### config.mk
export PLATFORM = ihp-sg13g2
export DESIGN_NAME = return_stack
export DESIGN_NICKNAME = d
export VERILOG_FILES = /design/src/rtl/cpu_pkg.sv /design/src/rtl/stack_mem.sv /design/src/rtl/return_stack.sv
export SDC_FILE = /design/constraint.sdc
export NUM_CORES = 1
export LEC_CHECK = 0
export ABC_AREA = 1
export BUFFER_PORTS_ARGS = -buffer_cell sg13g2_buf_4
export CAP_MARGIN = 20
export CORE_MARGIN = 30
export CORE_UTILIZATION = 60
export CTS_CLUSTER_SIZE = 8
export DETAILED_ROUTE_END_ITERATION = 10
export MAX_ROUTING_LAYER = Metal4
export PLACE_DENSITY_LB_ADDON = 0.1
export SLEW_MARGIN = 20
export SYNTH_ARGS = -nofsm -noshare
export SYNTH_HDL_FRONTEND = slang
export SYNTH_SLANG_ARGS = --single-unit
### constraint.sdc
create_clock -name clk -period 2.01 [get_ports clk]
set_input_delay 0.201 -clock clk [delete_from_list [all_inputs] [get_ports clk]]
set_output_delay 0.201 -clock clk [all_outputs]
set_load 0.01 [all_outputs]
### src/rtl/cpu_pkg.sv
// Shared CPU definitions: default datapath sizes and the return-stack state encoding.
package cpu_pkg;
   localparam int ADDR_W_DEF      = 10;
   localparam int STACK_DEPTH_DEF = 16;

   typedef enum logic {
      ST_RUN = 1'b0,
      ST_ERR = 1'b1
   } rs_state_t;
endpackage

### src/rtl/stack_mem.sv
// Return-address storage: register array with one synchronous write and one asynchronous read port.
module stack_mem #(
   parameter int ADDR_W = 10,
   parameter int DEPTH  = 16,
   parameter int IDX_W  = $clog2(DEPTH)
) (
   input  logic              clk,
   input  logic              we,
   input  logic [IDX_W-1:0]  waddr,
   input  logic [ADDR_W-1:0] wdata,
   input  logic [IDX_W-1:0]  raddr,
   output logic [ADDR_W-1:0] rdata
);
   logic [ADDR_W-1:0] mem_q [DEPTH];

   always_ff @(posedge clk) begin
      if (we) begin
         mem_q[waddr] <= wdata;
      end
   end

   assign rdata = mem_q[raddr];
endmodule

### src/rtl/return_stack.sv
// Return-address LIFO for JCALL/JR with occupancy tracking and a sticky RUN/ERROR state machine.
module return_stack
   import cpu_pkg::*;
#(
   parameter int ADDR_W = ADDR_W_DEF,
   parameter int DEPTH  = STACK_DEPTH_DEF,
   parameter int CNT_W  = $clog2(DEPTH) + 1
) (
   input  logic              clk,
   input  logic              reset,
   input  logic              push,
   input  logic              pop,
   input  logic [ADDR_W-1:0] din,
   input  logic              clr_err,
   output logic [ADDR_W-1:0] dout,
   output logic              empty,
   output logic              full,
   output logic [CNT_W-1:0]  count,
   output logic              overflow,
   output logic              underflow,
   output logic              error
);
   localparam int IDX_W = $clog2(DEPTH);

   rs_state_t         state_q, state_d;
   logic [CNT_W-1:0]  count_q, count_d;
   logic              overflow_q, overflow_d;
   logic              underflow_q, underflow_d;

   logic              we;
   logic [IDX_W-1:0]  waddr;
   logic [IDX_W-1:0]  top_idx;
   logic [ADDR_W-1:0] rdata;

   assign empty   = (count_q == '0);
   assign full    = (count_q == CNT_W'(DEPTH));
   assign top_idx = IDX_W'(count_q - 1'b1);

   always_comb begin
      state_d     = state_q;
      count_d     = count_q;
      overflow_d  = overflow_q;
      underflow_d = underflow_q;
      we          = 1'b0;
      waddr       = IDX_W'(count_q);
      case (state_q)
         ST_RUN: begin
            if (push && pop && !empty) begin
               // CALL right after RET: overwrite the top in place
               we    = 1'b1;
               waddr = top_idx;
            end else if (push) begin
               if (full) begin
                  overflow_d = 1'b1;
                  state_d    = ST_ERR;
               end else begin
                  we      = 1'b1;
                  count_d = count_q + 1'b1;
               end
            end else if (pop) begin
               if (empty) begin
                  underflow_d = 1'b1;
                  state_d     = ST_ERR;
               end else begin
                  count_d = count_q - 1'b1;
               end
            end
         end
         ST_ERR: begin
            if (clr_err) begin
               state_d     = ST_RUN;
               overflow_d  = 1'b0;
               underflow_d = 1'b0;
            end
         end
         default: state_d = ST_RUN;
      endcase
   end

   always_ff @(posedge clk) begin
      if (!reset) begin
         state_q     <= ST_RUN;
         count_q     <= '0;
         overflow_q  <= 1'b0;
         underflow_q <= 1'b0;
      end else begin
         state_q     <= state_d;
         count_q     <= count_d;
         overflow_q  <= overflow_d;
         underflow_q <= underflow_d;
      end
   end

   // A write in the reset cycle must be lost, so gate the array enable with reset
   stack_mem #(
      .ADDR_W (ADDR_W),
      .DEPTH  (DEPTH),
      .IDX_W  (IDX_W)
   ) u_mem (
      .clk   (clk),
      .we    (we & reset),
      .waddr (waddr),
      .wdata (din),
      .raddr (top_idx),
      .rdata (rdata)
   );

   assign dout      = empty ? '0 : rdata;
   assign count     = count_q;
   assign overflow  = overflow_q;
   assign underflow = underflow_q;
   assign error     = (state_q == ST_ERR);
endmodule

* After elaboration in Yosys (flattened, before gate mapping)
Memories as Yosys holds them, arrays and structs flattened.
Index checks and enable logic that the tools add are counted.
** Storage, ports and cells
- Flip-flop bits (word level) :: 8
- Bits in writable memories :: 160
- Input port bits :: 15
- Output and inout bits :: 20
- Word-level logic and storage cells :: 58
- Memories :: 1
** Operators by class
- Add/sub/neg operators :: 2
- Eq/ne operators :: 10
- Mux-type cells :: 30
- Bitwise operators :: 3
- Reductions and logical operators :: 8
** Memory list
- u_mem.mem_q :: depth 16, width 10, rd ports 1, clocked after Yosys merged registers in 0, wr ports 1, RTL line stack_mem.sv:14 : logic [ADDR_W-1:0] mem_q [DEPTH];
** Operators with widths (number)
- 1-bit 2-to-1 mux :: 20
- 5-bit 2-to-1 mux :: 4
- 2-bit != test, second input constant :: 9
- 10-bit 2-to-1 mux :: 1
- 5-bit AND reduction :: 2
- 4-bit 2-to-1 mux :: 2
- 1-bit case mux with 2 select lines :: 3
- 5-bit by 1-bit adder with 5-bit output, second input constant :: 1
- 5-bit == test, second input constant :: 1
- 5-bit zero test :: 1
- 5-bit by 1-bit subtractor with 5-bit output, second input constant :: 1
- 4-bit AND reduction :: 1
- 1-bit logical AND :: 2
- 1-bit NOT :: 2
- 2-bit nonzero test :: 1
- 1-bit bitwise AND :: 1
- 1-bit zero test :: 1

* Logic depth before layout (Yosys ltp)
Gate-level depths: netlist of run 1.
- Depth in word-level cells :: 8
- Gate-level depth with buffers :: 15
- Gate-level depth less buffers :: 11

* Cells and area by module
From an unflattened synthesis of run 1, not the netlist that was laid out.
** Second synthesis, totals
- Cells, all modules :: 1059
- Area, all modules :: 15787.1 µm²
** By module, submodules not included
- stack_mem :: instances 1, cells an instance 953, area each 14575.1 µm², seq. area each 7838.2 µm²
- return_stack :: instances 1, cells an instance 106, area each 1212.0 µm², seq. area each 391.9 µm²

* Worst setup path after synthesis of run 1
OpenSTA, ideal clock, no wires.
- Kind :: register -> register
- Start :: register count_q[0], in the netlist count[0]
- End :: memory u_mem.mem_q[10][1]
- Library setup time :: 0.119 ns
- Data arrival time :: 1.323 ns
- Setup slack :: 0.568 ns
- Stages on the path, launching flop included :: 16
- Buffers on the path :: 6
- Clock period less this slack :: 1.442 ns
- Path through :: dfrbpq_1 > buf_8 > nor2_2 > buf_8 > nand4_1 > buf_4 > nand3_1 > buf_8 > nand2_2 > nand3_1 > nor2b_2 > buf_8 > nand2_2 > buf_8 > nand2_2 > nand2_1
** Between the ends
- Word-level cells in the longest chain between the ends :: 8
** Ends and longest elaborated chain
- start: declaration :: RTL line return_stack.sv:26 : logic [CNT_W-1:0] count_q, count_d;
- start signal: assignment :: RTL line return_stack.sv:88 : count_q <= count_d;
- 5-bit == test / 5-bit zero test (equally long branches) :: RTL line return_stack.sv:36, return_stack.sv:35
- 1-bit 2-to-1 mux / 1-bit zero test (equally long branches) :: RTL line return_stack.sv:53, return_stack.sv:48
- 1-bit 2-to-1 mux / 1-bit logical AND (equally long branches) :: RTL line return_stack.sv:52, return_stack.sv:48
- 1-bit 2-to-1 mux :: RTL line return_stack.sv:48 : if (push && pop && !empty) begin
- 1-bit 2-to-1 mux :: RTL line return_stack.sv:46 : case (state_q)
- 1-bit bitwise AND :: RTL line return_stack.sv:101 : .we (we & reset),
- 1-bit 2-to-1 mux :: RTL line stack_mem.sv:17 : if (we) begin
- 1-bit 2-to-1 mux (not written as such) :: RTL line stack_mem.sv:18 : mem_q[waddr] <= wdata;
- end: declaration :: RTL line stack_mem.sv:14
Several ways; a longest one is shown, not always the timed one.

* Worst setup path in the final report of run 1
- Start :: register count_q[2], in the netlist count[2]
- End :: output port dout[7]
** Between the ends
- Word-level cells in the longest chain between the ends :: 3
** Ends and longest elaborated chain
- 5-bit by 1-bit subtractor with 5-bit output
- memory read 16 x 10 bit
- 10-bit 2-to-1 mux (*) :: RTL line return_stack.sv:108 : assign dout = empty ? '0 : rdata;
- end: declaration :: RTL line return_stack.sv:15 : output logic [ADDR_W-1:0] dout,
Every way passes the cells marked *; elsewhere a longest branch is shown, timed or not.

==> flow_metrics.tcl, run 1 <==
set metrics [dict create \
    synth_top_cells_by_count "nand2_1 (297), nand3_1 (193), dfrbpq_1 (168)" \
    fmax_mhz 522 \
    report.final.slew_viol_count 0 \
    p_leak_nw 603 \
    path_clk_slew_ns 0.03 \
    hold_path.startpoint "din[5]" \
    dieArea_sq_um 52300 \
    drv_fanout 1 \
    crit_path_end_kind "output pin" \
    antenna_found_initial 0 \
    drive_above_1_share 0.184 \
    path_buf_inv 4 \
    taps 0 \
    violations "fanout limit" \
    antenna_cells 0 \
    dr.pass1.iters 6 \
    setup_viol 0 \
    grtUsageTotal 0.135 \
    cts.sinks 168 \
    status "finished, violations left" \
    area_growth_pct 18.5 \
    total_power_mw 15.5 \
    wl_per_cell_microns 26.9 \
    fill_cells 1342 \
    viasPerCell 5.89 \
    cp_data_arrival_time_ns 1.72 \
    powerDensity_nw_per_um2 767 \
    clk_path_buf_depth 3 \
    cp.required_ns 1.81 \
    fin_ws_ns 0.0933 \
    cts_root_buf "buf_8" \
    dr_total_vias 8349 \
    yosys_warnings 1 \
    stdcell_area_sq_um 20200 \
    drtIter0Drc 527 \
    h-tree-depth 5 \
    drc 0 \
    overflow 0 \
    critPathTopFamily "buffers and inverters" \
    timing.slew.headroom 0.877 \
    path_common_cell "buf_2" \
    synthCells 1096 \
    synth-seq-cells 168 \
    critPathKind "register to output pin" \
    crit-reg2reg-launch "count[1]$_SDFFE_PN0P_" \
    synth_area_leaders "dfrbpq_1 (48%), nand2_1 (13%), nand3_1 (10%)" \
    placed_area_sq_um 18300 \
    maxCapViolCount 0 \
    nets 1427 \
    dp_slack_ns 0.0790 \
    wl_mm 38.1 \
    antenna_left 0 \
    hold_path_class "input port to register" \
    grt_pass1_vias 8373 \
    finalCoreUtilization 0.724 \
    period_share 0.954 \
    ys_types 24 \
    grt_max_degree 17 \
    ios 35 \
    vdd_drop_max_mv 39.2 \
    wl_metal4_mm 2.26 \
    cts_tree "built" \
    syn_area_sq_um 17100 \
    worstPathMaxFanout 8 \
    critPathMaxStageDelay_ns 0.22 \
    numCtsBuffers 49 \
    setup.worst_path.start "count[2]$_SDFFE_PN0P_" \
    hold_viol_final 0 \
    fp-row-count 44 \
    grt_pass1_wl_mm 58.1 \
    core-area_sq_um 27900 \
    synth_top_area_cell "dfrbpq_1" \
    hpwl_mm 29.0 \
    multi_input_area_sq_um 6970 \
    die_x_microns 229 \
    dr_wl_metal3_mm 17.2 \
    wl_metal2_mm 18.6 \
    start_kind "register" \
    port-buffer-count 34 \
    period_needed_ns 1.92 \
    synth_ff_type "dfrbpq_1" \
    fp.dieH_microns 229 \
    synth_seq_area_share 0.482 \
    fin_skew_ns 0.00635 \
    worst_pin_slew_ns 0.308 \
    regArea_sq_um 8240 \
    cp_cell_sequence "buf_2 -> buf_2 -> buf_1 -> a221oi_1 -> o21ai_1 -> nand3_1 -> a21oi_2 -> buf_4" \
    yosys.area.top_type_share 0.482 \
    clock_latency_ns 0.37 \
    crit_slowest_cell "dfrbpq_2" \
    place_congestion 0.626 \
    yosysMostFrequentCell "nand2_1" \
    start_util 0.611 \
    avgSynthCellArea_sq_um 15.6 \
]
cell families (layout without fill, tap and decap cells):
group                     count (synthesis)  after routing  share of synthesized area
DFF                                     168            168                      0.482
buffers and inverters                   139            294                      0.111
other                                     1            168                   0.000425
and+or+nand+nor                         657            657                      0.328
AOI/OAI and AO/OA                       128            128                     0.0755
xor gates and xnor gates                  3              3                    0.00255
worst reg2reg max path, stage by stage, from the launching register on:
cell	delay, ns
dfrbpq_2	0.20
nor2_2	0.13
buf_1	0.11
nand4_1	0.11
buf_1	0.15
nand4_1	0.06
nand3_1	0.19
nor2b_2	0.10
buf_2	0.17
buf_2	0.18
buf_1	0.18
nand3_1	0.10
nand2_1	0.06
per-stage QoR:
stage / setup TNS, ns / std cells / hold WS (ns)
3_3_place_gp: 0 / 1336 / 0.274
2_1_floorplan: 0 / 1263 / 0.263
4_1_cts: 0 / 1398 / 0.00331
6_report: 0 / 1418 / 0.0231
5_1_grt: -0.0341 / 1418 / 0.00836
3_5_place_dp: 0 / 1336 / 0.279
registers in the layout, indices dropped and copies added, names as in the netlist:
register	count
overflow	1
count	5
error	1
underflow	1
u_mem.mem_q	160
worst paths after layout:
kind	cells past startpoint	slack, ns	to
max reg2reg	12	0.15	u_mem.mem_q[10][9]$_DFFE_PP_
max	8	0.09	dout[7]
min reg2reg	2	0.29	u_mem.mem_q[14][6]$_DFFE_PP_
min	3	0.02	u_mem.mem_q[12][5]$_DFFE_PP_
per-layer routing:
metal   GRT usage  vias to the layer above  share of wire
Metal5          -                        -              0
Metal1          -                     4236              -
Metal4    0.00253                        0          0.059
Metal3      0.158                      324           0.45
Metal2      0.238                     3789           0.49
layout make-up:
type	count	share of cell area
Clock inverter	8	0.00215
Multi-Input combinational cell	788	0.345
Tie cell	168	0.0603
Inverter	29	0.00924
Clock buffer	49	0.0744
Sequential cell	168	0.407
Timing Repair Buffer	208	0.102
power by group:
part	switching [mW]	internal, mW
Sequential	0.535	6.37
Clock	1.12	2.37
Combinational	3.08	2.02
cell usage in the layout (no fill, tap or decap):
master         netlist  layout
dfrbpq_2             0       3
inv_1               24      29
dlygate4sd3_1        0       4
nand2b_1            18      18
buf_8               49      43
a22oi_1             50      50
nor3_1               5       5
nand2_1            297     293
buf_2                3      32
nor2b_1              2       2
a21oi_2              0       5
a21oi_1             29      24
nand2_2             98     102
a221oi_1             7       7
tiehi                1     168
nand4_1              8       8
buf_16               0      16
nor2_2               7       7
xnor2_1              3       3
nand3_1            193     193
nor2_1              25      25
buf_1               42     121
inv_2                3       4
nor2b_2              4       4
dfrbpq_1           168     165
buf_4               16      41
o21ai_1             42      42
inv_4                2       4
timing repair:
action | CTS | global route
gates cloned | 0 | 0
setup buffers | 3 | 18
hold endpoints to repair | 4 | 2
pin swaps | 4 | 12
setup endpoints to repair | 10 | 79
resized for setup | 26 | 21
hold buffers | 2 | 2
Note: power is estimated with default switching activity, not from simulation.
==> run 2, diff against run 1 <==
--- a/config.mk
+++ b/config.mk
@@ -7,7 +7,7 @@
 export LEC_CHECK = 0
 export ABC_AREA = 1
 export BUFFER_PORTS_ARGS = -buffer_cell sg13g2_buf_4
-export CAP_MARGIN = 20
+export CAP_MARGIN = 5
 export CORE_MARGIN = 30
 export CORE_UTILIZATION = 60
 export CTS_CLUSTER_SIZE = 8
@@ -17,4 +17,5 @@
 export SLEW_MARGIN = 20
 export SYNTH_ARGS = -nofsm -noshare
 export SYNTH_HDL_FRONTEND = slang
+export SYNTH_HIERARCHICAL = 1
 export SYNTH_SLANG_ARGS = --single-unit
==> constraint.sdc (replaced) <==
create_clock -name clk -period 2.4 [get_ports clk]
set_input_delay 0.24 -clock clk [delete_from_list [all_inputs] [get_ports clk]]
set_output_delay 0.24 -clock clk [all_outputs]
set_load 0.01 [all_outputs]
==> flow_metrics.tcl, run 2 <==
set metrics [dict create \
    period_needed_ns 2.26 \
    synth_area_leaders "dfrbpq_1 (52%), nand2_1 (15%), o21ai_1 (8.2%)" \
    grt_pass1_wl_mm 48.6 \
    synthCells 1059 \
    synth-seq-cells 168 \
    antenna_cells 0 \
    cp_cell_sequence "nor2_2 -> xnor2_1 -> buf_4 -> buf_2 -> buf_1 -> nand2_1 -> nand3_1 -> nand3_1 -> nand2_1 -> nand2_1 -> nand2_1 -> nor2b_1 -> buf_4" \
    overflow 0 \
    crit_path_end_kind "output pin" \
    critPathMaxStageDelay_ns 0.21 \
    yosysMostFrequentCell "nand2_1" \
    path_buf_inv 4 \
    hold_viol_final 0 \
    min_path_cells 3 \
    synth_top_cells_by_count "nand2_1 (325), dfrbpq_1 (168), o21ai_1 (142)" \
    port-buffer-count 34 \
    dieArea_sq_um 49400 \
    largest_register_ffs 160 \
    syn_area_sq_um 15800 \
    synth_ff_type "dfrbpq_1" \
    total_power_mw 13.2 \
    cts_root_buf "buf_8" \
    drive_above_1_share 0.117 \
    wl_metal4_mm 1.28 \
    placed_cells 1287 \
    worst_pin_slew_ns 0.442 \
    path_common_cell "nand2_1" \
    antenna_found_initial 0 \
    drc 0 \
    placed_area_sq_um 17400 \
    synth_top_area_cell "dfrbpq_1" \
    drtIter0Drc 416 \
    dp_slack_ns 0.369 \
    timing.slew.headroom 0.824 \
    taps 0 \
    hold_path_class "input port to register" \
    vdd_drop_max_mv 18.4 \
    critPathKind "register to output pin" \
    fmax_mhz 443 \
    worstPathMaxFanout 8 \
    regArea_sq_um 8230 \
    viasPerCell 5.62 \
    ys_types 27 \
    status "finished, violations left" \
    grt_max_degree 17 \
    final_common_cell "nand2_1" \
    cts_tree "built" \
    critPathTopFamily "simple AND/OR/NAND/NOR gates" \
    p_leak_nw 528 \
    reg2reg_to "u_mem/mem_q[1][1]$_DFFE_PP_" \
    multi_input_area_sq_um 6370 \
    core-area_sq_um 25700 \
    stdcell_area_sq_um 19000 \
    dr.pass1.iters 5 \
    reg2regPathDepth 9 \
    nets 1354 \
    cts.sinks 168 \
    avgSynthCellArea_sq_um 14.9 \
    crit_slowest_cell "dfrbpq_1" \
    fin_cells 1345 \
    die_x_microns 222 \
    grtUsageTotal 0.117 \
    period_share 0.941 \
    postCtsHoldBufs 0 \
    place_congestion 0.615 \
    powerDensity_nw_per_um2 696 \
    report.final.slew_viol_count 0 \
    r2r_setup_slack_ns 0.28 \
    area_growth_pct 20.5 \
    start_util 0.615 \
    path_clk_slew_ns 0.02 \
    numCtsBuffers 49 \
    wl_per_cell_microns 22.9 \
    synth_seq_area_share 0.521 \
    fp.dieH_microns 222 \
    dr_wl_metal3_mm 13.7 \
    cp.required_ns 2.16 \
    antenna_left 0 \
    largest_register "u_mem/mem_q" \
    clock_latency_ns 0.37 \
    h-tree-depth 5 \
    yosys.area.top_type_share 0.521 \
    wl_metal2_mm 15.8 \
    crit-reg2reg-launch "count[3]$_SDFFE_PN0P_" \
    grt_pass1_vias 7717 \
    fin_ws_ns 0.142 \
    min_delay_worst_endpoint "u_mem/mem_q[9][5]$_DFFE_PP_" \
    wl_mm 30.7 \
    final_cell_mix "nand2_1 (325), dfrbpq_1 (168), tiehi (168), o21ai_1 (142), nand3_1 (111)" \
    cp_data_arrival_time_ns 2.02 \
    drv_fanout 1 \
    dr_total_vias 7557 \
    maxUsedRoutingLayer "Metal4" \
    fin_skew_ns 0.00453 \
    fill_cells 1199 \
    yosys_warnings 4 \
    hpwl_mm 22.6 \
    maxCapViolCount 0 \
    hold_path.startpoint "din[5]" \
    violations "fanout limit" \
    finalSetupTns_ns 0 \
    clk_path_buf_depth 3 \
    ios 35 \
    setup_viol 0 \
    start_kind "register" \
    fp-row-count 42 \
]
[run 2: worst max path at each step]
| stage | start | endpoint | slack (ns) | cells past startpoint |
|---|---|---|---|---|
| 3_3_place_gp | count[0]$_SDFFE_PN0P_ | u_mem/mem_q[15][3]$_DFFE_PP_ | 0.44 | 11 |
| 3_5_place_dp | count[0]$_SDFFE_PN0P_ | u_mem/mem_q[12][3]$_DFFE_PP_ | 0.37 | 11 |
| 5_1_grt | count[0]$_SDFFE_PN0P_ | dout[6] | -0.03 | 13 |
| 4_1_cts | count[0]$_SDFFE_PN0P_ | dout[9] | 0.05 | 13 |
| 6_report | count[0]$_SDFFE_PN0P_ | dout[9] | 0.14 | 13 |
| 2_1_floorplan | count[3]$_SDFFE_PN0P_ | u_mem/mem_q[1][1]$_DFFE_PP_ | 0.84 | 10 |
[run 2: kinds of logic after synthesis]
kind of cell    synth area share
buf+inv                   0.0741
other cells             0.000919
flops                      0.521
simple gates               0.286
compound gates             0.114
xor+xnor                 0.00368
[run 2: per-stage QoR]
step	hold WS, ns	util
finish	0.0369	0.741
global route	0.00379	0.741
CTS	0.0153	0.740
detailed placement	0.279	0.679
global placement	0.275	0.679
floorplan	0.266	-
[run 2: report_power, final]
| group | switching (mW) | internal (mW) |
|---|---|---|
| clock network | 0.919 | 1.99 |
| registers | 0.350 | 5.24 |
| logic | 2.87 | 1.87 |
| total | 4.14 | 9.10 |
[run 2: routing by layer]
metal   vias up  GRT usage
Metal1     3944          -
Metal2     3381      0.211
Metal3      232      0.134
Metal4        0          0
Metal5        -          -
[run 2: layout make-up]
type,count,share of cell area
Clock inverter,8,0.00229
Clock buffer,49,0.0790
Tie cell,168,0.0641
Sequential cell,168,0.432
Multi-Input combinational cell,754,0.335
Timing Repair Buffer,137,0.0687
Inverter,61,0.0185
[run 2: worst reg2reg max path: cells and delay by family (launching register included)]
family,cells,stage delay [ns]
AOI/OAI and AO/OA,1,0.13
xor gates and xnor gates,1,0.25
buffers and inverters,2,0.31
DFF,1,0.20
and+or+nand+nor,5,1.09
[run 2: repair_timing]
action | CTS | global route
gates cloned | 0 | 0
pin swaps | 0 | 1
gates resized for setup | 1 | 11
setup buffers | 0 | 1
setup endpoints to repair | 1 | 10
==> run 3, diff against run 2 <==
--- a/config.mk
+++ b/config.mk
@@ -8,7 +8,6 @@
 export ABC_AREA = 1
 export BUFFER_PORTS_ARGS = -buffer_cell sg13g2_buf_4
 export CAP_MARGIN = 5
-export CORE_MARGIN = 30
 export CORE_UTILIZATION = 60
 export CTS_CLUSTER_SIZE = 8
 export DETAILED_ROUTE_END_ITERATION = 10
==> flow_metrics.tcl, run 3 (synthesis results as in run 2) <==
set metrics [dict create \
    status "finished, violations left" \
    violations "fanout limit" \
    grt_max_degree 17 \
    ios 35 \
    fin_cells 1346 \
    h-tree-depth 5 \
    taps 0 \
    antenna_found_initial 0 \
    cp.required_ns 2.16 \
    dp_slack_ns 0.324 \
    viasPerCell 5.58 \
    total_power_mw 13.3 \
    drc 0 \
    finalSetupTns_ns 0 \
    cp_data_arrival_time_ns 2.02 \
    dr_total_vias 7507 \
    postCtsHoldBufs 0 \
    crit-reg2reg-launch "count[1]$_SDFFE_PN0P_" \
    grtUsageTotal 0.146 \
    placed_area_sq_um 17400 \
    start_kind "register" \
    fin_skew_ns 0.00522 \
    cts.sinks 168 \
    core-area_sq_um 25700 \
    die_x_microns 197 \
    period_share 0.943 \
    overflow 0 \
    hold_path_class "input port to register" \
    fin_ws_ns 0.136 \
    wl_per_cell_microns 22.4 \
    path_clk_slew_ns 0.03 \
    cts_tree "built" \
    worstPathMaxFanout 8 \
    final_cell_mix "nand2_1 (325), dfrbpq_1 (168), tiehi (168), o21ai_1 (142), nand3_1 (111)" \
    area_growth_pct 20.5 \
    drtIter0Drc 447 \
    powerDensity_nw_per_um2 698 \
    report.final.slew_viol_count 0 \
    cts_root_buf "buf_8" \
    fp.dieH_microns 197 \
    grt_pass1_vias 7504 \
    largest_register "u_mem/mem_q" \
    setup.worst_path.start "count[1]$_SDFFE_PN0P_" \
    maxCapViolCount 0 \
    hold_viol_final 0 \
    place_congestion 0.594 \
    hpwl_mm 22.3 \
    final_common_cell "nand2_1" \
    nets 1355 \
    vdd_drop_max_mv 9.94 \
    numCtsBuffers 49 \
    clock_latency_ns 0.37 \
    critPathCapture "dout[1]" \
    fmax_mhz 442 \
    reg2regPathDepth 11 \
    reg2reg_to "u_mem/mem_q[13][8]$_DFFE_PP_" \
    wl_mm 30.2 \
    fp-row-count 42 \
    crit_path_end_kind "output pin" \
    start_util 0.615 \
    clk_path_buf_depth 3 \
    r2r_setup_slack_ns 0.25 \
    stdcell_area_sq_um 19000 \
    port-buffer-count 34 \
    dr.pass1.iters 4 \
    period_needed_ns 2.26 \
    largest_register_ffs 160 \
    antenna_left 0 \
    setup_viol 0 \
    placed_cells 1286 \
    drv_fanout 1 \
    antenna_cells 0 \
    critPathKind "register to output pin" \
    p_leak_nw 526 \
    worst_pin_slew_ns 0.394 \
    drive_above_1_share 0.117 \
    grt_pass1_wl_mm 48.0 \
    dieArea_sq_um 38900 \
    timing.slew.headroom 0.843 \
]
-- run 3: changes by cell type in the layout (fill, tap and decap cells not counted) --
| cell | change |
|---|---|
| buf_1 | +3 |
| inv_2 | +1 |
| inv_1 | -1 |
| buf_2 | -1 |
| buf_4 | -1 |
-- run 3: final cells by class --
| cell class | count | area, sq um |
|---|---|---|
| clock buffers | 49 | 1500 |
| clock inverters | 8 | 43.5 |
| fillers | 1197 | 6650 |
| inverters | 61 | 354 |
| multi-input cells | 754 | 6370 |
| flip-flops and latches | 168 | 8230 |
| tie cells | 168 | 1220 |
| repair buffers | 138 | 1310 |
-- run 3: power by group --
group / total (mW) / internal, mW / switching [mW]
logic: 4.76 / 1.90 / 2.87
clock network: 2.92 / 1.99 / 0.931
registers: 5.59 / 5.24 / 0.350
-- run 3: worst min path at each step --
stage	end	cells after the start	slack [ns]	from
finish	u_mem/mem_q[5][4]$_DFFE_PP_	3	0.04	din[4]
global route	u_mem/mem_q[5][4]$_DFFE_PP_	3	0.009	din[4]
CTS	u_mem/mem_q[5][4]$_DFFE_PP_	3	0.01	din[4]
detailed placement	u_mem/mem_q[6][5]$_DFFE_PP_	2	0.28	u_mem/mem_q[6][5]$_DFFE_PP_
global placement	u_mem/mem_q[2][5]$_DFFE_PP_	2	0.27	u_mem/mem_q[2][5]$_DFFE_PP_
floorplan	u_mem/mem_q[0][0]$_DFFE_PP_	2	0.27	u_mem/mem_q[0][0]$_DFFE_PP_
-- run 3: what timing repair did --
action | CTS | global route
pin swaps | 1 | 2
endpoints found under the setup margin | 5 | 10
resized for setup | 3 | 17
setup buffers | 1 | 2
-- run 3: worst max-delay path, cell delays in order, from the launching register on --
cell and delay, ns:
dfrbpq_1 0.21, nor2_2 0.13, xnor2_1 0.11, buf_2 0.13, buf_2 0.11, buf_2 0.13
buf_4 0.14, buf_4 0.12, nand2_1 0.05, nand3_1 0.05, nand3_1 0.11, nand2_1 0.06
nand2_1 0.05, nand2_1 0.04, nor2b_1 0.11, buf_4 0.12
-- run 3: metrics by stage --
stage               utilization  hold WS (ns)
floorplan                     -         0.266
global placement          0.678         0.275
detailed placement        0.678         0.279
CTS                       0.739        0.0115
global route              0.741       0.00885
finish                    0.741        0.0357
-- run 3: routing by layer --
layer | wire, microns | vias up | share of wire | track usage
Metal5 | 0 | - | 0 | -
Metal2 | 15800 | 3359 | 0.52 | 0.270
Metal4 | 1380 | 0 | 0.046 | 0.00205
Metal1 | - | 3943 | - | -
Metal3 | 13000 | 205 | 0.43 | 0.162
